Note: the PDK is modified. The flow below ran on IHP SG13G2 with a modified .lib file, in which the cells' delays, pin capacitances and power were randomly rescaled. The results are therefore not those of the original IHP SG13G2. The other PDK files (.lef, .gds, wire RC) are unchanged.

### src/rtl/forwarding_control_logic.sv
`default_nettype none
// ============================================================================
// Module      : forwarding_control_logic
// Description : RV32I EX-stage operand forwarding selects and load-use stall.
//               Optional load-use stall enabled by macro FWD_LOAD_USE_STALL_EN.
// Revision    : 1.0 - initial release
// ============================================================================
module forwarding_control_logic #(
    parameter logic [31:0] NOP_INSTR = 32'h00000013
) (
    input  logic        clk,
    input  logic        reset,
    input  logic [31:0] current_instr,
    input  logic [31:0] prev_instr,
    input  logic        control_signal,
    output logic [1:0]  forward_a,
    output logic [1:0]  forward_b,
    output logic        forward_control,
    output logic        stall
);

    localparam logic [6:0] OP_REG    = 7'b0110011;
    localparam logic [6:0] OP_IMM    = 7'b0010011;
    localparam logic [6:0] OP_LOAD   = 7'b0000011;
    localparam logic [6:0] OP_STORE  = 7'b0100011;
    localparam logic [6:0] OP_BRANCH = 7'b1100011;
    localparam logic [6:0] OP_JALR   = 7'b1100111;
    localparam logic [6:0] OP_JAL    = 7'b1101111;
    localparam logic [6:0] OP_LUI    = 7'b0110111;
    localparam logic [6:0] OP_AUIPC  = 7'b0010111;

    localparam logic [1:0] SEL_RF  = 2'b00;
    localparam logic [1:0] SEL_EX  = 2'b10;
    localparam logic [1:0] SEL_MEM = 2'b01;

    function automatic logic writes_rd(input logic [6:0] op);
        case (op)
            OP_REG, OP_IMM, OP_LOAD, OP_JALR, OP_JAL, OP_LUI, OP_AUIPC: writes_rd = 1'b1;
            default: writes_rd = 1'b0;
        endcase
    endfunction

    function automatic logic uses_rs1(input logic [6:0] op);
        case (op)
            OP_REG, OP_STORE, OP_BRANCH, OP_IMM, OP_LOAD, OP_JALR: uses_rs1 = 1'b1;
            default: uses_rs1 = 1'b0;
        endcase
    endfunction

    // I-type bits [24:20] are immediate, so only R/S/B formats read rs2.
    function automatic logic uses_rs2(input logic [6:0] op);
        case (op)
            OP_REG, OP_STORE, OP_BRANCH: uses_rs2 = 1'b1;
            default: uses_rs2 = 1'b0;
        endcase
    endfunction

    logic [31:0] mem_instr_q, mem_instr_d;
    logic        mem_we_q, mem_we_d;

    assign mem_instr_d = prev_instr;
    assign mem_we_d    = control_signal;

    always_ff @(posedge clk or posedge reset) begin
        if (reset) begin
            mem_instr_q <= NOP_INSTR;
            mem_we_q    <= 1'b0;
        end else begin
            mem_instr_q <= mem_instr_d;
            mem_we_q    <= mem_we_d;
        end
    end

    logic [6:0] cur_op, prev_op, mem_op;
    logic [4:0] cur_rs1, cur_rs2, prev_rd, mem_rd;
    logic       ex_valid, mem_valid;
    logic       ex_match_a, ex_match_b, mem_match_a, mem_match_b;
    logic       stall_w;

    assign cur_op  = current_instr[6:0];
    assign cur_rs1 = current_instr[19:15];
    assign cur_rs2 = current_instr[24:20];
    assign prev_op = prev_instr[6:0];
    assign prev_rd = prev_instr[11:7];
    assign mem_op  = mem_instr_q[6:0];
    assign mem_rd  = mem_instr_q[11:7];

    assign ex_valid  = control_signal && writes_rd(prev_op) && (prev_rd != 5'd0);
    assign mem_valid = mem_we_q && writes_rd(mem_op) && (mem_rd != 5'd0);

    assign ex_match_a  = ex_valid  && uses_rs1(cur_op) && (prev_rd == cur_rs1);
    assign ex_match_b  = ex_valid  && uses_rs2(cur_op) && (prev_rd == cur_rs2);
    assign mem_match_a = mem_valid && uses_rs1(cur_op) && (mem_rd  == cur_rs1);
    assign mem_match_b = mem_valid && uses_rs2(cur_op) && (mem_rd  == cur_rs2);

`ifdef FWD_LOAD_USE_STALL_EN
    assign stall_w = (prev_op == OP_LOAD) && (ex_match_a || ex_match_b);
`else
    assign stall_w = 1'b0;
`endif

    // A stalled EX match selects the register file, never the older MEM copy.
    always_comb begin
        forward_a = SEL_RF;
        forward_b = SEL_RF;
        if (ex_match_a) begin
            forward_a = stall_w ? SEL_RF : SEL_EX;
        end else if (mem_match_a) begin
            forward_a = SEL_MEM;
        end
        if (ex_match_b) begin
            forward_b = stall_w ? SEL_RF : SEL_EX;
        end else if (mem_match_b) begin
            forward_b = SEL_MEM;
        end
    end

    assign forward_control = |{forward_a, forward_b};
    assign stall           = stall_w;

endmodule
`default_nettype wire

### config.mk
export PLATFORM = ihp-sg13g2
export DESIGN_NAME = forwarding_control_logic
export DESIGN_NICKNAME = d
export VERILOG_FILES = /design/src/rtl/forwarding_control_logic.sv
export SDC_FILE = /design/constraint.sdc
export NUM_CORES = 1
export LEC_CHECK = 0
export BUFFER_PORTS_ARGS = -buffer_cell sg13g2_buf_4
export CAP_MARGIN = 15
export CORE_AREA = 20 20 83 86
export CTS_CLUSTER_SIZE = 8
export DETAILED_ROUTE_END_ITERATION = 8
export DIE_AREA = 0 0 103 106
export GPL_TIMING_DRIVEN = 0
export LIB_FILES = /design/modified/sg13g2_stdcell_typ_1p20V_25C.lib
export PLACE_DENSITY = 0.78
export SETUP_SLACK_MARGIN = 0.05
export SLEW_MARGIN = 20
export SYNTH_ARGS = -nofsm -noshare
export SYNTH_HDL_FRONTEND = slang
export SYNTH_SLANG_ARGS = --single-unit
### constraint.sdc
create_clock -name clk -period 0.9 [get_ports clk]
set_clock_uncertainty 0.15 [all_clocks]
set_input_delay 0 -clock clk [delete_from_list [all_inputs] [get_ports clk]]
set_output_delay 0 -clock clk [all_outputs]
set_load 0.005 [all_outputs]
### ihp-sg13g2_excerpts/config.mk
# From ihp-sg13g2/config.mk (excerpt)
# A value set with ?= is a default, which the design's own settings replace.
export DONT_USE_CELLS += \
sg13g2_lgcp_1 \
sg13g2_sighold \
sg13g2_slgcp_1 \
sg13g2_dfrbp_2
export IO_PLACER_V ?= Metal2
export IO_PLACER_H ?= Metal3
export MIN_ROUTING_LAYER    ?= Metal2
export MAX_ROUTING_LAYER    ?= Metal5
### ihp-sg13g2_excerpts/tech.lef
# From ihp-sg13g2/lef/sg13g2_tech.lef (excerpt)
LAYER Metal1
  TYPE ROUTING ;
  DIRECTION HORIZONTAL ;
  PITCH 0.42 ;
  WIDTH 0.16 ;
END Metal1
LAYER Metal2
  TYPE ROUTING ;
  DIRECTION VERTICAL ;
  PITCH 0.48 ;
  WIDTH 0.20 ;
END Metal2
LAYER Metal3
  TYPE ROUTING ;
  DIRECTION HORIZONTAL ;
  PITCH 0.42 ;
  WIDTH 0.20 ;
END Metal3
LAYER Metal4
  TYPE ROUTING ;
  DIRECTION VERTICAL ;
  PITCH 0.48 ;
  WIDTH 0.20 ;
END Metal4
LAYER Metal5
  TYPE ROUTING ;
  DIRECTION HORIZONTAL ;
  PITCH 0.42 ;
  WIDTH 0.20 ;
END Metal5
# From ihp-sg13g2/lef/sg13g2_stdcell.lef (excerpt)
SITE CoreSite
  CLASS CORE ;
  SIZE 0.48 BY 3.78 ;
END CoreSite
### ihp-sg13g2_excerpts/setRC.tcl
# From ihp-sg13g2/setRC.tcl (excerpt)
# Resistance in kohm and capacitance in pF, per um of wire. Final timing uses extracted values instead.
set_layer_rc -layer Metal2 -resistance 2.53519E-03 -capacitance 1.69121E-04
set_layer_rc -layer Metal3 -resistance 1.54329E-03 -capacitance 1.82832E-04
set_layer_rc -layer Metal4 -resistance 6.31424E-04 -capacitance 1.66454E-04
set_layer_rc -layer Metal5 -resistance 6.84051E-04 -capacitance 8.57431E-05
set_wire_rc -signal -resistance 2.07259E-03 -capacitance 1.73072E-04
set_wire_rc -clock -resistance 2.48603E-03 -capacitance 1.44812E-04
### ihp-sg13g2_excerpts/modified/cells.lib
/* modified .lib: these are not the original PDK's values */
/* Excerpt of the modified library that the flow read. It holds, for a selection of cell families,
   the type with the most total area after synthesis of the first run. Some cells of the worst setup
   path after layout of the first run are included. Delay tables are given for some arcs of that
   path, cut to the rows and columns near its slews and loads. Further tables are examples, with
   their first few index points only. Other cells, attributes and tables are omitted. */
/* /design/modified/sg13g2_stdcell_typ_1p20V_25C.lib (modified) */
library (sg13g2_stdcell_typ_1p20V_25C) {
  delay_model : table_lookup;
  capacitive_load_unit (1,pf);
  leakage_power_unit : "1pW";
  time_unit : "1ns";
  voltage_unit : "1V";
  nom_voltage : 1.2;
  power_lut_template (POWER_7x7ds1) {
    variable_1 : input_transition_time;
    variable_2 : total_output_net_capacitance;
  }
  lu_table_template (TIMING_DELAY_7x7ds1) {
    variable_1 : input_net_transition;
    variable_2 : total_output_net_capacitance;
  }
  power_lut_template (passive_POWER_7x1ds1) {
    variable_1 : input_transition_time;
  }
  cell (sg13g2_a21oi_1) {
    area : 9.072;
    cell_leakage_power : 159.123;
    pin (Y) {
      direction : "output";
      function : "!((A1*A2)+B1)";
      max_capacitance : 0.3;
      timing () {
        related_pin : "A1";
        timing_sense : negative_unate;
        timing_type : combinational;
        cell_rise (TIMING_DELAY_7x7ds1) {
          index_1 ("0.0186, 0.0966, 0.174");
          index_2 ("0.001, 0.0234, 0.039");
          values ( \
            "0.0356518, 0.135814, 0.204239", \
            "0.0552123, 0.160483, 0.22923", \
            "0.0659198, 0.181224, 0.250846" \
          );
        }
      }
    }
    pin (A1) {
      direction : "input";
      capacitance : 0.00286322;
    }
    pin (A2) {
      direction : "input";
      capacitance : 0.00289702;
    }
    pin (B1) {
      direction : "input";
      capacitance : 0.00273438;
    }
  }
  cell (sg13g2_and2_1) {
    area : 9.072;
    cell_leakage_power : 183.021;
    pin (X) {
      direction : "output";
      function : "(A*B)";
      max_capacitance : 0.3;
      timing () {
        related_pin : "A";
        timing_sense : positive_unate;
        timing_type : combinational;
        cell_rise (TIMING_DELAY_7x7ds1) {
          index_1 ("0.0186, 0.0966");
          index_2 ("0.001, 0.0234, 0.039");
          values ( \
            "0.0662975, 0.135082, 0.178785", \
            "0.0984872, 0.168245, 0.211872" \
          );
        }
      }
    }
    pin (A) {
      direction : "input";
      capacitance : 0.0019832;
    }
    pin (B) {
      direction : "input";
      capacitance : 0.00197817;
    }
  }
  cell (sg13g2_buf_1) {
    area : 7.2576;
    cell_leakage_power : 182.023;
    pin (X) {
      direction : "output";
      function : "A";
      max_capacitance : 0.3;
    }
    pin (A) {
      direction : "input";
      capacitance : 0.00185598;
    }
  }
  cell (sg13g2_buf_8) {
    area : 23.5872;
    pin (X) {
      direction : "output";
      function : "A";
      max_capacitance : 2.4;
      timing () {
        related_pin : "A";
        timing_sense : positive_unate;
        timing_type : combinational;
        cell_rise (TIMING_DELAY_7x7ds1) {
          index_1 ("0.0186, 0.0966, 0.174");
          index_2 ("0.001, 0.1872");
          values ( \
            "0.0575465, 0.132572", \
            "0.0964889, 0.172726", \
            "0.121824, 0.200084" \
          );
        }
      }
    }
    pin (A) {
      direction : "input";
      capacitance : 0.00702394;
    }
  }
  cell (sg13g2_dfrbpq_1) {
    area : 48.9888;
    cell_leakage_power : 1061.87;
    pin (Q) {
      direction : "output";
      function : "IQ";
      max_capacitance : 0.3;
      timing () {
        related_pin : "CLK";
        timing_sense : non_unate;
        timing_type : rising_edge;
        cell_fall (TIMING_DELAY_7x7ds1) {
          index_1 ("0.0186, 0.0966");
          index_2 ("0.001, 0.0234, 0.039");
          values ( \
            "0.145028, 0.196571, 0.229107", \
            "0.18038, 0.232042, 0.264707" \
          );
        }
      }
    }
    pin (CLK) {
      direction : "input";
      capacitance : 0.00227114;
      internal_power () {
        rise_power (passive_POWER_7x1ds1) {
          index_1 ("0.0186, 0.0966");
          values ( \
            "0.0140294, 0.0135388" \
          );
        }
      }
    }
    pin (D) {
      direction : "input";
      capacitance : 0.00116409;
    }
    pin (RESET_B) {
      direction : "input";
      capacitance : 0.00417106;
    }
    ff (IQ,IQN) {
      clear : "RESET_B'";
      clocked_on : "CLK";
      next_state : "D";
    }
  }
  cell (sg13g2_inv_1) {
    area : 5.4432;
    cell_leakage_power : 94.5048;
    pin (Y) {
      direction : "output";
      function : "!(A)";
      max_capacitance : 0.3;
      timing () {
        related_pin : "A";
        timing_sense : negative_unate;
        timing_type : combinational;
        cell_rise (TIMING_DELAY_7x7ds1) {
          index_1 ("0.0186, 0.0966");
          index_2 ("0.001, 0.0234, 0.039");
          values ( \
            "0.0183026, 0.0755582, 0.114042", \
            "0.0354517, 0.113367, 0.153384" \
          );
        }
      }
    }
    pin (A) {
      direction : "input";
      capacitance : 0.00295347;
    }
  }
  cell (sg13g2_nand2b_1) {
    area : 9.072;
    pin (Y) {
      direction : "output";
      function : "!(!A_N*B)";
      max_capacitance : 0.3;
      timing () {
        related_pin : "B";
        timing_sense : negative_unate;
        timing_type : combinational;
        cell_fall (TIMING_DELAY_7x7ds1) {
          index_1 ("0.0966, 0.174, 0.3294");
          index_2 ("0.001, 0.0234");
          values ( \
            "0.0581106, 0.159568", \
            "0.0716546, 0.188889", \
            "0.0893071, 0.237281" \
          );
        }
      }
    }
    pin (A_N) {
      direction : "input";
      capacitance : 0.00199554;
    }
    pin (B) {
      direction : "input";
      capacitance : 0.00269258;
    }
  }
  cell (sg13g2_nand4_1) {
    area : 10.8864;
    cell_leakage_power : 142.852;
    pin (Y) {
      direction : "output";
      function : "!(A*B*C*D)";
      max_capacitance : 0.3;
      internal_power () {
        related_pin : "D";
        rise_power (POWER_7x7ds1) {
          index_1 ("0.0186, 0.0966");
          index_2 ("0.001, 0.0234");
          values ( \
            "0.00519515, 0.0051117", \
            "0.00474508, 0.00492652" \
          );
        }
      }
    }
    pin (A) {
      direction : "input";
      capacitance : 0.00255522;
    }
    pin (B) {
      direction : "input";
      capacitance : 0.0026792;
    }
    pin (C) {
      direction : "input";
      capacitance : 0.00269587;
    }
    pin (D) {
      direction : "input";
      capacitance : 0.00266941;
    }
  }
  cell (sg13g2_nor3_1) {
    area : 9.072;
    cell_leakage_power : 193.972;
    pin (Y) {
      direction : "output";
      function : "!(A+B+C)";
      max_capacitance : 0.3;
    }
    pin (A) {
      direction : "input";
      capacitance : 0.00231845;
    }
    pin (B) {
      direction : "input";
      capacitance : 0.00232714;
    }
    pin (C) {
      direction : "input";
      capacitance : 0.00223205;
    }
  }
  cell (sg13g2_nor3_2) {
    area : 16.3296;
    pin (Y) {
      direction : "output";
      function : "!(A+B+C)";
      max_capacitance : 0.6;
      timing () {
        related_pin : "C";
        timing_sense : negative_unate;
        timing_type : combinational;
        cell_rise (TIMING_DELAY_7x7ds1) {
          index_1 ("0.0186, 0.0966, 0.174");
          index_2 ("0.001, 0.0468");
          values ( \
            "0.0342604, 0.187609", \
            "0.0514503, 0.209301", \
            "0.0620054, 0.231952" \
          );
        }
      }
    }
    pin (A) {
      direction : "input";
      capacitance : 0.00443496;
    }
    pin (B) {
      direction : "input";
      capacitance : 0.00442889;
    }
    pin (C) {
      direction : "input";
      capacitance : 0.00429032;
    }
  }
  cell (sg13g2_o21ai_1) {
    area : 9.072;
    cell_leakage_power : 309.002;
    pin (Y) {
      direction : "output";
      function : "!((A1+A2)*B1)";
      max_capacitance : 0.3;
      timing () {
        related_pin : "A2";
        timing_sense : negative_unate;
        timing_type : combinational;
        cell_rise (TIMING_DELAY_7x7ds1) {
          index_1 ("0.0186, 0.0966, 0.174");
          index_2 ("0.001, 0.0234");
          values ( \
            "0.0625777, 0.231509", \
            "0.0940502, 0.269631", \
            "0.11614, 0.306871" \
          );
        }
      }
    }
    pin (A1) {
      direction : "input";
      capacitance : 0.00279839;
    }
    pin (A2) {
      direction : "input";
      capacitance : 0.0027727;
    }
    pin (B1) {
      direction : "input";
      capacitance : 0.00266399;
    }
  }
  cell (sg13g2_or2_1) {
    area : 9.072;
    cell_leakage_power : 233.237;
    pin (X) {
      direction : "output";
      function : "(A+B)";
      max_capacitance : 0.3;
      timing () {
        related_pin : "A";
        timing_sense : positive_unate;
        timing_type : combinational;
        cell_rise (TIMING_DELAY_7x7ds1) {
          index_1 ("0.0186, 0.0966, 0.174");
          index_2 ("0.001, 0.0234, 0.039");
          values ( \
            "0.043966, 0.095426, 0.129304", \
            "0.0729537, 0.124822, 0.158741", \
            "0.0916477, 0.144194, 0.178081" \
          );
        }
      }
    }
    pin (A) {
      direction : "input";
      capacitance : 0.00204906;
    }
    pin (B) {
      direction : "input";
      capacitance : 0.00190661;
    }
  }
  cell (sg13g2_tielo) {
    area : 7.2576;
    cell_leakage_power : 91.9783;
    pin (L_LO) {
      direction : "output";
      function : "0";
    }
  }
  cell (sg13g2_xor2_1) {
    area : 14.5152;
    cell_leakage_power : 500.854;
    pin (X) {
      direction : "output";
      function : "(A^B)";
      max_capacitance : 0.3;
      timing () {
        related_pin : "A";
        timing_sense : non_unate;
        timing_type : combinational;
        cell_rise (TIMING_DELAY_7x7ds1) {
          index_1 ("0.0186, 0.0966, 0.174");
          index_2 ("0.001, 0.0234");
          values ( \
            "0.0458064, 0.14872", \
            "0.0681249, 0.174538", \
            "0.081783, 0.196271" \
          );
        }
      }
      internal_power () {
        related_pin : "B";
        rise_power (POWER_7x7ds1) {
          index_1 ("0.0186, 0.0966, 0.174");
          index_2 ("0.001, 0.0234");
          values ( \
            "0.0129877, 0.0122224", \
            "0.011714, 0.0116126", \
            "0.0114295, 0.0114683" \
          );
        }
      }
    }
    pin (A) {
      direction : "input";
      capacitance : 0.00402169;
    }
    pin (B) {
      direction : "input";
      capacitance : 0.00359493;
    }
  }
}
# results with the modified .lib
After elaboration in Yosys (flattened, before gate mapping)

Cells that the tools add are included.

Mux-type cells: 8
Eq/ne operators: 24
Reduce and logical (&&, ||, !) cells: 19

Operators by type and width:

| operator                                                               | count |
|---|---|
| 7-bit by 6-bit equality test with 1-bit output (second input constant) | 6 |
| 7-bit equality test (second input constant)                            | 6 |
| 7-bit by 5-bit equality test with 1-bit output (second input constant) | 5 |
| 7-bit by 2-bit equality test with 1-bit output (second input constant) | 3 |
| 5-bit equality test                                                    | 4 |
| 7-bit OR reduction                                                     | 2 |
| 1-bit logical AND                                                      | 12 |
| 5-bit nonzero test                                                     | 2 |
| 1-bit 2-to-1 mux                                                       | 6 |
| 6-bit OR reduction                                                     | 1 |
| 2-bit 2-to-1 mux                                                       | 2 |
| 4-bit OR reduction                                                     | 1 |
| 3-bit OR reduction                                                     | 1 |

Register bits: 13
Input bits: 67
Logic and storage cells: 53
Output and inout bits: 6

Longest topological paths before layout

Gate-level depths: netlist of the first run.

Depth in word-level cells: 10
Gate-level depth with buffers: 5
Mapped depth without buffers: 5

Least setup slack after synthesis of the first run

OpenSTA, ideal clock, no wires.

Kind: reg2out
Start point: reg mem_instr_q[5]
End point: out forward_control
Arrival: 0.646 ns
Cell stages (with the launch flop): 6
Data required time: 0.750 ns
Setup slack: 0.104 ns
Path through: dfrbpq_1 > o21ai_1 > nand2b_1 > o21ai_1 > nand4_1 > o21ai_1

Longest elaborated chain between the ends: 10

RTL lines:

| what                                                                         | RTL line | RTL |
|---|---|---|
| start, declared                                                              | 58       | `logic [31:0] mem_instr_q, mem_instr_d;` |
| start signal, assigned                                                       | 69       | `mem_instr_q <= mem_instr_d;` |
| 7-bit by 6-bit equality test with 1-bit output, or another cell as far along | 37       | `case (op)` |
| 7-bit OR reduction *                                                         | 37       |  |
| 1-bit 2-to-1 mux *                                                           | 37       |  |
| 1-bit logical AND * (2 in series)                                            | 89       | `assign mem_valid = mem_we_q && writes_rd(mem_op) && (mem_rd != 5'd0);` |
| 1-bit logical AND (on tied branches) (2 in series)                           | 93, 94   |  |
| 1-bit 2-to-1 mux (on tied branches)                                          | 108, 113 |  |
| 2-bit 2-to-1 mux (on tied branches)                                          | 106, 111 |  |
| 4-bit OR reduction *                                                         | 118      | `assign forward_control = \|{forward_a, forward_b};` |
| end, declared                                                                | 18       | `output logic forward_control,` |

Every way passes the cells marked *; elsewhere a longest branch is shown, timed or not.

Worst setup path after layout of the first run

Start point: reg mem_instr_q[5]
End point: out forward_a[0]

Longest elaborated chain between the ends: 9

RTL lines:

| what                                                                         | RTL line | RTL |
|---|---|---|
| 7-bit by 6-bit equality test with 1-bit output, or another cell as far along | 37       |  |
| 7-bit OR reduction *                                                         | 37       |  |
| 1-bit 2-to-1 mux *                                                           | 37       |  |
| 1-bit logical AND * (2 in series)                                            | 89       |  |
| 1-bit logical AND * (2 in series)                                            | 93       | `assign mem_match_a = mem_valid && uses_rs1(cur_op) && (mem_rd == cur_rs1);` |
| 1-bit 2-to-1 mux *                                                           | 108      | `end else if (mem_match_a) begin` |
| 2-bit 2-to-1 mux *                                                           | 106      | `if (ex_match_a) begin` |
| end, declared                                                                | 16       | `output logic [1:0] forward_a,` |

Marked as above.

The excerpt's cells in the synthesized netlist of the first run

Instances and area:

| cell            | count | area (sq um) |
|---|---|---|
| dfrbpq_1        | 13    | 636.9 |
| xor2_1          | 12    | 174.2 |
| nand4_1         | 6     | 65.3 |
| nor3_1          | 6     | 54.4 |
| o21ai_1         | 4     | 36.3 |
| inv_1           | 6     | 32.7 |
| a21oi_1         | 3     | 27.2 |
| or2_1           | 3     | 27.2 |
| buf_1           | 3     | 21.8 |
| and2_1          | 2     | 18.1 |
| nand2b_1        | 2     | 18.1 |
| tielo           | 1     | 7.3 |
| other types (8) | 19    | 243.1 |
| total           | 80    | 1362.6 |

Worst setup path after layout of the first run, arc by arc

Extracted parasitics: loads include the wires, and delays are computed at the effective capacitance, not at the whole load.

Kind: reg2out
Launch clock arrival: 0.1604 ns

Arcs:

| cell     | timing arc | edge in and out | wire delay to the input (ns) | input transition (ns) | fanout | load (pF) | cell delay (ns) |
|---|---|---|---|---|---|---|---|
| dfrbpq_1 | CLK to Q   | rise to fall    | 0.0000                       | 0.0668                | 2      | 0.0070    | 0.1807 |
| o21ai_1  | A2 to Y    | fall to rise    | 0.0000                       | 0.0289                | 1      | 0.0073    | 0.1142 |
| nand2b_1 | B to Y     | rise to fall    | 0.0001                       | 0.1120                | 1      | 0.0045    | 0.0770 |
| o21ai_1  | A2 to Y    | fall to rise    | 0.0000                       | 0.0459                | 1      | 0.0034    | 0.0923 |
| nand4_1  | A to Y     | rise to fall    | 0.0000                       | 0.0783                | 3      | 0.0096    | 0.1406 |
| buf_1    | A to X     | fall to fall    | 0.0001                       | 0.1341                | 1      | 0.0058    | 0.1107 |
| nor3_2   | C to Y     | fall to rise    | 0.0001                       | 0.0320                | 1      | 0.0113    | 0.0719 |
| buf_8    | A to X     | rise to rise    | 0.0002                       | 0.0824                | 1      | 0.0098    | 0.0930 |

Arrival: 1.0416 ns
Data required time: 0.7500 ns
Setup slack: -0.2916 ns

# results with the modified .lib
==> metrics.log, run 1 <==
INFO  metric largest_net_degree_at_the_start_of_global_routing = 9
INFO  metric core.rowCount = 16
INFO  metric clk_pin_slew_worst_paths = 0.07 ns
INFO  metric post_drt_wl_per_cell = 25.2 µm
INFO  metric avgViaCountPerCell = about 5.2
INFO  metric detailroute.via_count = 721
INFO  metric number_of_buffers_and_inverters_on_the_critical_path = 2
INFO  metric clock_sink_count = 13
INFO  metric finalWorstSetupSlack = -0.292 ns
INFO  metric pins_over_their_fanout_limit = 0
INFO  metric synth-warning-count = 1
INFO  metric final_min_period_over_clock_period = 132%
INFO  metric timing.final.crit_period = between 1 and 1.5 ns
INFO  metric report.final.slew_viol_count = 0
INFO  metric cts_made_buffers = 3
INFO  metric timing.critical_path.cells = o21ai_1 -> nand2b_1 -> o21ai_1 -> nand4_1 -> buf_1 -> nor3_2 -> buf_8
INFO  metric max_slew.worst_pin.slew = 0.199 ns
INFO  metric failed_checks = setup timing
INFO  metric dpl.cell_count = 118
INFO  metric layout.cell_area.non_filler = 0.00225 mm²
INFO  metric worstHoldPathType = input pin to asynchronous set/reset pin
INFO  metric antenna_violations_before_repair = 0
INFO  metric nWellTaps = 0
INFO  metric metal4WireLength = 66 µm
INFO  metric die_area = 0.0109 mm²
INFO  metric number_of_fill_cells = 207
INFO  metric core_area = 0.00377 mm²
INFO  metric final_nets = 206
INFO  metric chipHeight = approximately 110 µm
INFO  metric post-route-drc-count = 0
INFO  metric cell_taking_the_most_area_after_synthesis = sg13g2_dfrbpq_1
INFO  metric wl_metal3 = 1440 µm
INFO  metric postSynth.topFlopCell = sg13g2_dfrbpq_1
INFO  metric synthesis.nets = approximately 150
INFO  metric status = complete, but fails checks
INFO  metric worst_path_dominant_cell_family = simple AND/OR/NAND/NOR gates
INFO  metric leakagePower = 192 nW
INFO  metric post-synth-top-area-fraction = 46.7%
INFO  metric yosys.cell_types.count = 20
INFO  metric power-per-cell-area = between 600 and 700 mW/mm²
INFO  metric crit_path_max_fanout = 3
INFO  metric yosys.cell_count.top_type = sg13g2_dfrbpq_1
INFO  metric place_hpwl = between 2000 and 3000 µm
INFO  metric synthesis.area_per_instance = roughly 17 µm²
INFO  metric cts_tree = done
INFO  metric ys_ff_latch = 13
INFO  metric dr.pass1.iters = 4
INFO  metric finalNonFillerCells = 138
INFO  metric fmax = 0.839 GHz
INFO  metric synth_cells = 80
INFO  metric cp_slowest_stage_delay = 0.18 ns
INFO  metric io_buffers = 36
INFO  metric floorplan.initialDensity = 36.1%
INFO  metric cpMaxStageDelayCell = sg13g2_dfrbpq_1
INFO  metric syn2layout_area_growth = 64.8%
INFO  metric gp_congestion = 0.534
INFO  metric setup_repair_after_global_routing_missed_its_margin = true
INFO  metric cts_htree_levels = 1
INFO  metric synthTopCellsByArea = sg13g2_dfrbpq_1 47%, sg13g2_xor2_1 13%, sg13g2_xnor2_1 8.5%
INFO  metric drt_first_iter_violations = 29
INFO  metric root_buffer = sg13g2_buf_2
INFO  metric globalRouteTotalUtil = 4.51%
INFO  metric slew_headroom = 92.1%
INFO  metric timing.critical_path.required = 0.75 ns
INFO  metric clock_path_buffers = 2
INFO  metric wl_metal2 = 1970 µm
INFO  metric critical_path.endpoint_type = output pin
INFO  metric grt.overflow.total = 0
INFO  metric ios = 73
INFO  metric wirelength = 3480 µm
INFO  metric vdd_drop_max = between 0.006 and 0.007 V
INFO  metric synthTopCellsByCount = 13 x sg13g2_dfrbpq_1, 12 x sg13g2_xor2_1, 8 x sg13g2_xnor2_1
INFO  metric drive_above_1_share = 32.6%
INFO  metric seq_total_area_yosys = a little under half
INFO  metric number_of_global_route_vias_before_repair = 757
INFO  metric synthesized_cell_area = 0.00136 mm²
INFO  metric timing_hold_violations_final = 0
INFO  metric antenna_violating_nets_post_route = 0
INFO  metric n_diodes = 0
INFO  metric timing.setup.critical_path_class = register to output pin
INFO  metric grt_first_pass_wirelength = 5180 µm
INFO  metric cap_viol_max_count = 0
INFO  metric worstSetupStartpointType = register
INFO  metric setup_failing_eps_final = 3
INFO  metric cp_dominant_cell_by_count = sg13g2_o21ai_1
INFO  metric fp.dieW = between 100 and 150 µm
INFO  metric critPathArrivalTime = ~1.0 ns
INFO  metric placement_cell_area = 0.00190 mm²
==> tightest hold or removal path, cell delays in order <==
cell          delay [ns]
sg13g2_buf_4        0.06
sg13g2_inv_1        0.03
sg13g2_buf_1        0.13
==> worst paths after layout <==
| check | slack [ns] | from | cells after the start | endpoint |
|---|---|---|---|---|
| setup / recovery | -0.29 | mem_instr_q[5] | 7 | forward_a[0] |
| min in group clk | 0.10 | current_instr[2] | 5 | forward_b[0] |
| max in group asynchronous | 0.47 | reset | 3 | mem_instr_q[11] |
| hold / removal | 0.03 | reset | 3 | mem_we_q |
==> cells in the final DEF (no fill, tap or decap) <==
cell and count:
sg13g2_buf_4 32, sg13g2_dlygate4sd3_1 13, sg13g2_dfrbpq_1 13, sg13g2_xor2_1 12, sg13g2_xnor2_1 8, sg13g2_buf_1 7
sg13g2_inv_1 6, sg13g2_nand4_1 6, sg13g2_nor3_1 5, sg13g2_buf_2 5, sg13g2_o21ai_1 4, sg13g2_or2_1 3
sg13g2_buf_8 3, sg13g2_a21oi_1 2, sg13g2_nor4_1 2, sg13g2_nand3b_1 2, sg13g2_nand2b_1 2, sg13g2_nor2_1 2
sg13g2_and2_1 2, sg13g2_and4_1 1, sg13g2_nand3_1 1, sg13g2_a21oi_2 1, sg13g2_nor2_2 1, sg13g2_nor3_2 1
sg13g2_nor4_2 1, sg13g2_a21o_1 1, sg13g2_tielo 1, sg13g2_buf_16 1
==> routing by layer <==
layer	share of wire, %	vias up	GRT usage, %
Metal1	-	398	-
Metal5	0	-	0
Metal3	41	13	6.55
Metal4	1.9	0	0
Metal2	57	310	12.4
==> what timing repair did <==
item	4_1_cts	5_1_grt
setup buffers	3	0
gates resized for setup	2	7
hold endpoints to repair	13	0
pin swaps	5	2
hold buffers	13	0
setup endpoints to repair	3	5
==> report_power, final <==
part	total [W]	internal (W)	switching (W)
clock network	0.000239	0.000146	0.0000933
registers	0.00100	0.000996	0.00000890
logic	0.000307	0.000244	0.0000631
==> cell type report <==
type	count	area (µm²)	share of cell area (%)
Timing Repair Buffer	54	829	36.9
Tie cell	1	7.26	0.323
Sequential cell	13	637	28.4
Inverter	6	32.7	1.45
Multi-Input combinational cell	57	680	30.3
Clock buffer	4	36.3	1.62
Buffer	3	23.6	1.05
==> sequential cells by signal, summed over array words and instances (netlist names) <==
name and count:
mem_instr_q 12, mem_we_q 1
==> per-stage QoR <==
step	total power (W)	setup TNS (ns)	util (%)	hold slack, ns	worst slack, ns
5_1_grt	0.00158	-1.08	59.5	0.0466	-0.393
6_report	0.00155	-0.806	59.5	0.0281	-0.292
3_5_place_dp	0.00126	-0.319	50.3	-0.0545	-0.122
3_3_place_gp	0.00125	-0.114	50.0	-0.0560	-0.0672
2_1_floorplan	0.00111	0	-	-0.120	0.104
4_1_cts	0.00153	-0.797	57.9	0.0321	-0.290
==> cell families (layout without fill, tap and decap cells) <==
logic type                Yosys count  in the layout  share of synthesized area, %
other                               1              1                         0.533
AOI/OAI and AO/OA                   8              8                          5.59
and+or+nand+nor                    29             29                          21.8
xor gates and xnor gates           20             20                          21.3
DFF                                13             13                          46.7
buffers and inverters               9             67                          3.99
Power figures use the tool's default switching activity.
==> run 2: changes to the inputs <==
- CTS_BUF_LIST: not set -> sg13g2_buf_4 sg13g2_buf_8 sg13g2_buf_16
- CTS_CLUSTER_SIZE: 8 -> 7
# results with the modified .lib
==> run 2 against run 1 <==
Effect of this change:
- the run still ends with setup timing unresolved
- cell area up 0.57%
- global-route usage about the same
- sequential share of layout area down 0.16 points
- worst hold slack worse by 0.0060 ns
- via count down 0.14%
- clock-buffer cell count down 1
- power up 4.9%
- critical path type unchanged
- largest cell class unchanged
- largest power group unchanged
==> metrics.log, run 2 (synthesized netlist as in run 1, its figures left out) <==
INFO  metric crit_path_max_fanout = 3
INFO  metric clock_path_buffers = 2
INFO  metric drt_first_iter_violations = 33
INFO  metric core.rowCount = 16
INFO  metric setup_repair_after_global_routing_missed_its_margin = true
INFO  metric multi_input_comb_area = 680 µm²
INFO  metric root_buffer = sg13g2_buf_4
INFO  metric dr.pass1.iters = 4
INFO  metric fmax = around 0.84 GHz
INFO  metric power-per-cell-area = 720 mW/mm²
INFO  metric max_slew.worst_pin.slew = 0.204 ns
INFO  metric finalWorstSetupSlack = -0.291 ns
INFO  metric core_area = 0.00377 mm²
INFO  metric failed_checks = setup timing
INFO  metric finish.utilization = 59.9%
INFO  metric wirelength = ~3500 µm
INFO  metric place_hpwl = ~2800 µm
INFO  metric dpl.cell_count = ~120
INFO  metric timing.critical_path.required = 0.75 ns
INFO  metric vdd_drop_max = approximately 0.007 V
INFO  metric register_with_the_highest_flop_count = mem_instr_q
INFO  metric fp.dieW = approximately 100 µm
INFO  metric floorplan.initialDensity = 36.1%
INFO  metric finalNonFillerCells = between 100 and 150
INFO  metric antenna_violations_before_repair = 0
INFO  metric sequential_cell_area = 637 µm²
INFO  metric fin_hold_ws = 0.0222 ns
INFO  metric post-route-drc-count = 0
INFO  metric post_layout_power = about 0.0016 W
INFO  metric syn2layout_area_growth = 65.8%
INFO  metric timing.final.crit_period = 1.19 ns
INFO  metric grt.overflow.total = 0
INFO  metric cts_tree = done
INFO  metric clock_sink_count = 13
INFO  metric ios = 73
INFO  metric largest_register_ff_count = 12
INFO  metric most-common-layout-cells = 35 x sg13g2_buf_4, 13 x sg13g2_dlygate4sd3_1, 13 x sg13g2_dfrbpq_1
INFO  metric largest_registers = mem_instr_q (12), mem_we_q (1)
INFO  metric globalRouteTotalUtil = 4.56%
INFO  metric cap_viol_max_count = 0
INFO  metric clk_pin_slew_worst_paths = 0.05 ns
INFO  metric status = complete, but fails checks
INFO  metric post_drt_wl_per_cell = 25.3 µm
INFO  metric number_of_fill_cells = 203
INFO  metric critPathArrivalTime = 1.04 ns
INFO  metric report.final.slew_viol_count = 0
INFO  metric gp_congestion = 0.534
INFO  metric antenna_violating_nets_post_route = 0
INFO  metric pins_over_their_fanout_limit = 0
INFO  metric largest_net_degree_at_the_start_of_global_routing = 9
INFO  metric layout_commonest_cell = sg13g2_buf_4
INFO  metric timing.setup.critical_path_class = register to output pin
INFO  metric final_nets = around 210
INFO  metric avgViaCountPerCell = 5.22
INFO  metric cts_htree_levels = 1
INFO  metric worstSetupStartpointType = register
INFO  metric slew_headroom = 91.9%
INFO  metric io_buffers = 36
INFO  metric drive_above_1_share = 31.9%
INFO  metric cts_made_buffers = 3
INFO  metric nWellTaps = 0
INFO  metric timing_hold_violations_final = 0
INFO  metric chipHeight = 106 µm
INFO  metric worstHoldPathType = input pin to asynchronous set/reset pin
INFO  metric detailroute.via_count = between 700 and 800
INFO  metric critical_path.endpoint_type = output pin
INFO  metric setup_failing_eps_final = 3
INFO  metric final_min_period_over_clock_period = 132%
INFO  metric grt_first_pass_wirelength = 5210 µm
INFO  metric die_area = 0.0109 mm²
INFO  metric number_of_global_route_vias_before_repair = ~760
INFO  metric leakagePower = between 150 and 200 nW
INFO  metric sum_of_negative_setup_slack = -0.807 ns
INFO  metric n_diodes = 0
## run 2: report_power, final
| group | internal [W] | switching (W) |
|---|---|---|
| registers | 0.00100 | 0.00000888 |
| clock network | 0.000211 | 0.000100 |
| logic | 0.000244 | 0.0000634 |
| total | 0.00146 | 0.000172 |
## run 2: path summary, 6_finish.rpt
| path | depth (start not counted) | slack, ns | to | start |
|---|---|---|---|---|
| setup / recovery | 7 | -0.29 | forward_a[0] | mem_instr_q[2] |
| hold / removal | 3 | 0.02 | mem_instr_q[6] | reset |
| max in group asynchronous | 3 | 0.47 | mem_instr_q[11] | reset |
| min in group clk | 5 | 0.10 | forward_b[0] | current_instr[2] |
## run 2: metal layers
metal | part of all wire (%) | GRT usage, % | wire length [µm]
Metal2 | 57 | 12.6 | 1990
Metal3 | 41 | 6.55 | 1440
Metal4 | 1.8 | 0 | 64
Metal5 | 0 | 0 | 0
## run 2: timing repair
action | CTS | global route
endpoints found under the hold margin | 13 | 0
cloned | 0 | 0
endpoints found under the setup margin | 3 | 5
hold buffers | 13 | 0
pin swaps | 5 | 2
setup buffers | 3 | 0
gates resized for setup | 2 | 7
## run 2: final cells by class
cell class	instances	area share, %
buffer	3	1.04
clock buffer	3	1.93
clock inverter	1	0.241
inverter	6	1.45
multi-input combinational	57	30.1
sequential	13	28.2
tie	1	0.321
timing repair buffer	54	36.7
## run 2: through the flow
step | cell area, µm² | setup slack [ns]
after floorplan | 1360 | 0.104
after global placement | 1890 | -0.0672
after detailed placement | 1900 | -0.122
after CTS | 2200 | -0.293
after global routing | 2260 | -0.390
final | 2260 | -0.291
## run 2: worst max-delay path: stages (launching register included)
cell and delay (ns):
sg13g2_dfrbpq_1 0.17, sg13g2_o21ai_1 0.12, sg13g2_nand2b_1 0.08, sg13g2_o21ai_1 0.09, sg13g2_nand4_1 0.14, sg13g2_buf_1 0.11
sg13g2_nor3_2 0.07, sg13g2_buf_8 0.09
==> run 3: changes to the inputs <==
- CTS_BUF_LIST: sg13g2_buf_4 sg13g2_buf_8 sg13g2_buf_16 -> not set
- TNS_END_PERCENT: not set -> 20
# results with the modified .lib
==> run 3 against run 2 <==
Effect of this change:
- the flow still finishes with violations (setup timing)
- sequential power barely moved
- clock-buffer cell count rose by 1
- largest power group unchanged
- power fell by 4.7%
- cell area fell by 2.3%
- largest cell class unchanged
- via count fell by 1.8%
- critical endpoint is now forward_control
- critical path type unchanged
- global-route usage fell by 0.11 points
- setup slack got worse by 0.026 ns
==> metrics.log, run 3 (synthesized netlist as in run 1, its figures left out) <==
INFO  metric core.rowCount = 16
INFO  metric cpMaxStageDelayCell = sg13g2_dfrbpq_1
INFO  metric max_slew.worst_pin.slew = 0.201 ns
INFO  metric power_switching_share = 10.7%
INFO  metric drt_first_iter_violations = 46
INFO  metric wl_metal2 = 1930 µm
INFO  metric slew_headroom = 92.0%
INFO  metric register_with_the_highest_flop_count = mem_instr_q
INFO  metric combPwrFrac = 19.6%
INFO  metric cts_made_buffers = 3
INFO  metric avgViaCountPerCell = 5.20
INFO  metric setup_failing_eps_final = 3
INFO  metric globalRouteTotalUtil = 4.45%
INFO  metric ios = 73
INFO  metric largest_registers = mem_instr_q (12), mem_we_q (1)
INFO  metric failed_checks = setup timing
INFO  metric number_of_buffers_and_inverters_on_the_critical_path = 1
INFO  metric worstSetupStartpointType = register
INFO  metric gp_congestion = ~0.53
INFO  metric detailroute.via_count = 707
INFO  metric post_drt_wl_per_cell = 25.0 µm
INFO  metric largest_register_ff_count = 12
INFO  metric timing.setup.critical_path_class = register to output pin
INFO  metric status = complete, but fails checks
INFO  metric timing_hold_violations_final = 0
INFO  metric clock_sink_count = 13
INFO  metric layout.cell_area.non_filler = 0.00221 mm²
INFO  metric finalWorstSetupSlack = -0.317 ns
INFO  metric post_layout_power = approximately 0.0016 W
INFO  metric cp_dominant_cell_by_count = sg13g2_o21ai_1
INFO  metric final_min_period_over_clock_period = 135%
INFO  metric chipHeight = 106 µm
INFO  metric crit_path_max_fanout = 3
INFO  metric vdd_drop_max = 0.00673 V
INFO  metric root_buffer = sg13g2_buf_2
INFO  metric p_int = between 0.001 and 0.0015 W
INFO  metric grt.overflow.total = 0
INFO  metric critical_path.endpoint_type = output pin
INFO  metric fp.dieW = 103 µm
INFO  metric die_area = 0.0109 mm²
INFO  metric syn2layout_area_growth = 61.9%
INFO  metric floorplan.initialDensity = 36.1%
INFO  metric timing.critical_path.cells = o21ai_1 -> nand2b_1 -> o21ai_1 -> nand4_1 -> o21ai_1 -> buf_4
INFO  metric cp_slowest_stage_delay = 0.18 ns
INFO  metric io_buffers = 36
INFO  metric place_hpwl = 2760 µm
INFO  metric wirelength = around 3400 µm
INFO  metric setup_repair_after_global_routing_missed_its_margin = true
INFO  metric cts_htree_levels = 1
INFO  metric nWellTaps = 0
INFO  metric n_diodes = 0
INFO  metric wl_metal3 = 1450 µm
INFO  metric core_area = 0.00377 mm²
INFO  metric clk_pin_slew_worst_paths = 0.06 ns
INFO  metric share_clk_of_total_power = roughly 16%
INFO  metric clock_path_buffers = 2
INFO  metric timing.final.crit_period = 1.22 ns
INFO  metric pins_over_their_fanout_limit = 0
INFO  metric post-route-drc-count = 0
INFO  metric placement_cell_area = approximately 0.0019 mm²
INFO  metric cap_viol_max_count = 0
INFO  metric final_nets = 204
INFO  metric dr.pass1.iters = 4
INFO  metric antenna_violating_nets_post_route = 0
INFO  metric cts_tree = done
INFO  metric layout_commonest_cell = sg13g2_buf_4
INFO  metric power-per-cell-area = about 700 mW/mm²
INFO  metric drive_above_1_share = 32.4%
INFO  metric number_of_global_route_vias_before_repair = 729
INFO  metric antenna_violations_before_repair = 0
INFO  metric grt_first_pass_wirelength = 5020 µm
INFO  metric worstHoldPathType = input pin to asynchronous set/reset pin
INFO  metric leakagePower = 194 nW
INFO  metric fmax = 0.822 GHz
INFO  metric worst_path_dominant_cell_family = compound AO/OA/AOI/OAI gates
INFO  metric report.final.slew_viol_count = 0
INFO  metric timing.critical_path.required = between 0.7 and 0.8 ns
INFO  metric power.switching = 0.000166 W
INFO  metric largest_net_degree_at_the_start_of_global_routing = 9
INFO  metric critPathArrivalTime = 1.07 ns
INFO  metric power_frac_seq = 64.8%
INFO  metric fin_hold_ws = 0.0390 ns
INFO  metric metal4WireLength = between 20 and 30 µm
INFO  metric most-common-layout-cells = 34 x sg13g2_buf_4, 13 x sg13g2_dlygate4sd3_1, 13 x sg13g2_dfrbpq_1
run 3: changes by cell type in the layout (fill, tap and decap cells not counted), sizes merged:
cell	delta
buf	-1
inv	-1
run 3: routing by layer:
layer   up-vias  global-route usage (%)  part of all wire [%]
Metal5        -                       0                     0
Metal1      396                       -                     -
Metal3        9                    6.42                    43
Metal4        0                       0                  0.74
Metal2      302                    12.3                    57
run 3: per-stage QoR:
| stage | setup TNS, ns | utilization [%] | std cells | worst slack (ns) |
|---|---|---|---|---|
| floorplan | 0 | - | 80 | 0.104 |
| CTS | -0.834 | 57.1 | 136 | -0.294 |
| global route | -1.16 | 58.5 | 136 | -0.422 |
| detailed placement | -0.319 | 50.3 | 118 | -0.122 |
| global placement | -0.114 | 50.0 | 116 | -0.0672 |
| finish | -0.839 | 58.5 | 136 | -0.317 |
run 3: timing repair:
action,CTS,global route
pin swaps,3,3
resized for setup,0,6
hold buffers,13,0
hold endpoints to repair,13,0
gates cloned,0,0
setup endpoints to repair,3,5
setup buffers,1,0
run 3: layout make-up:
cell class | instances | area (µm²)
plain buffers | 3 | 23.6
clock buffers | 4 | 36.3
fillers | 210 | 1570
inverters | 6 | 32.7
multi-input cells | 57 | 673
flip-flops and latches | 13 | 637
tie cells | 1 | 7.26
repair buffers | 52 | 797
run 3: power by group through the flow:
stage | combinational, W | sequential (W) | clock [W]
floorplan | 0.0000948 | 0.00102 | 0
global placement | 0.000228 | 0.00102 | 0
detailed placement | 0.000237 | 0.00102 | 0
CTS | 0.000291 | 0.00100 | 0.000238
global route | 0.000320 | 0.00100 | 0.000260
finish | 0.000304 | 0.00100 | 0.000242
run 3: worst paths after layout:
check	cells past startpoint	endpoint	start	slack [ns]
min	3	mem_we_q	reset	0.04
max	6	forward_control	mem_instr_q[2]	-0.32
max in group asynchronous	3	mem_instr_q[11]	reset	0.47
min in group clk	5	forward_b[0]	current_instr[2]	0.10
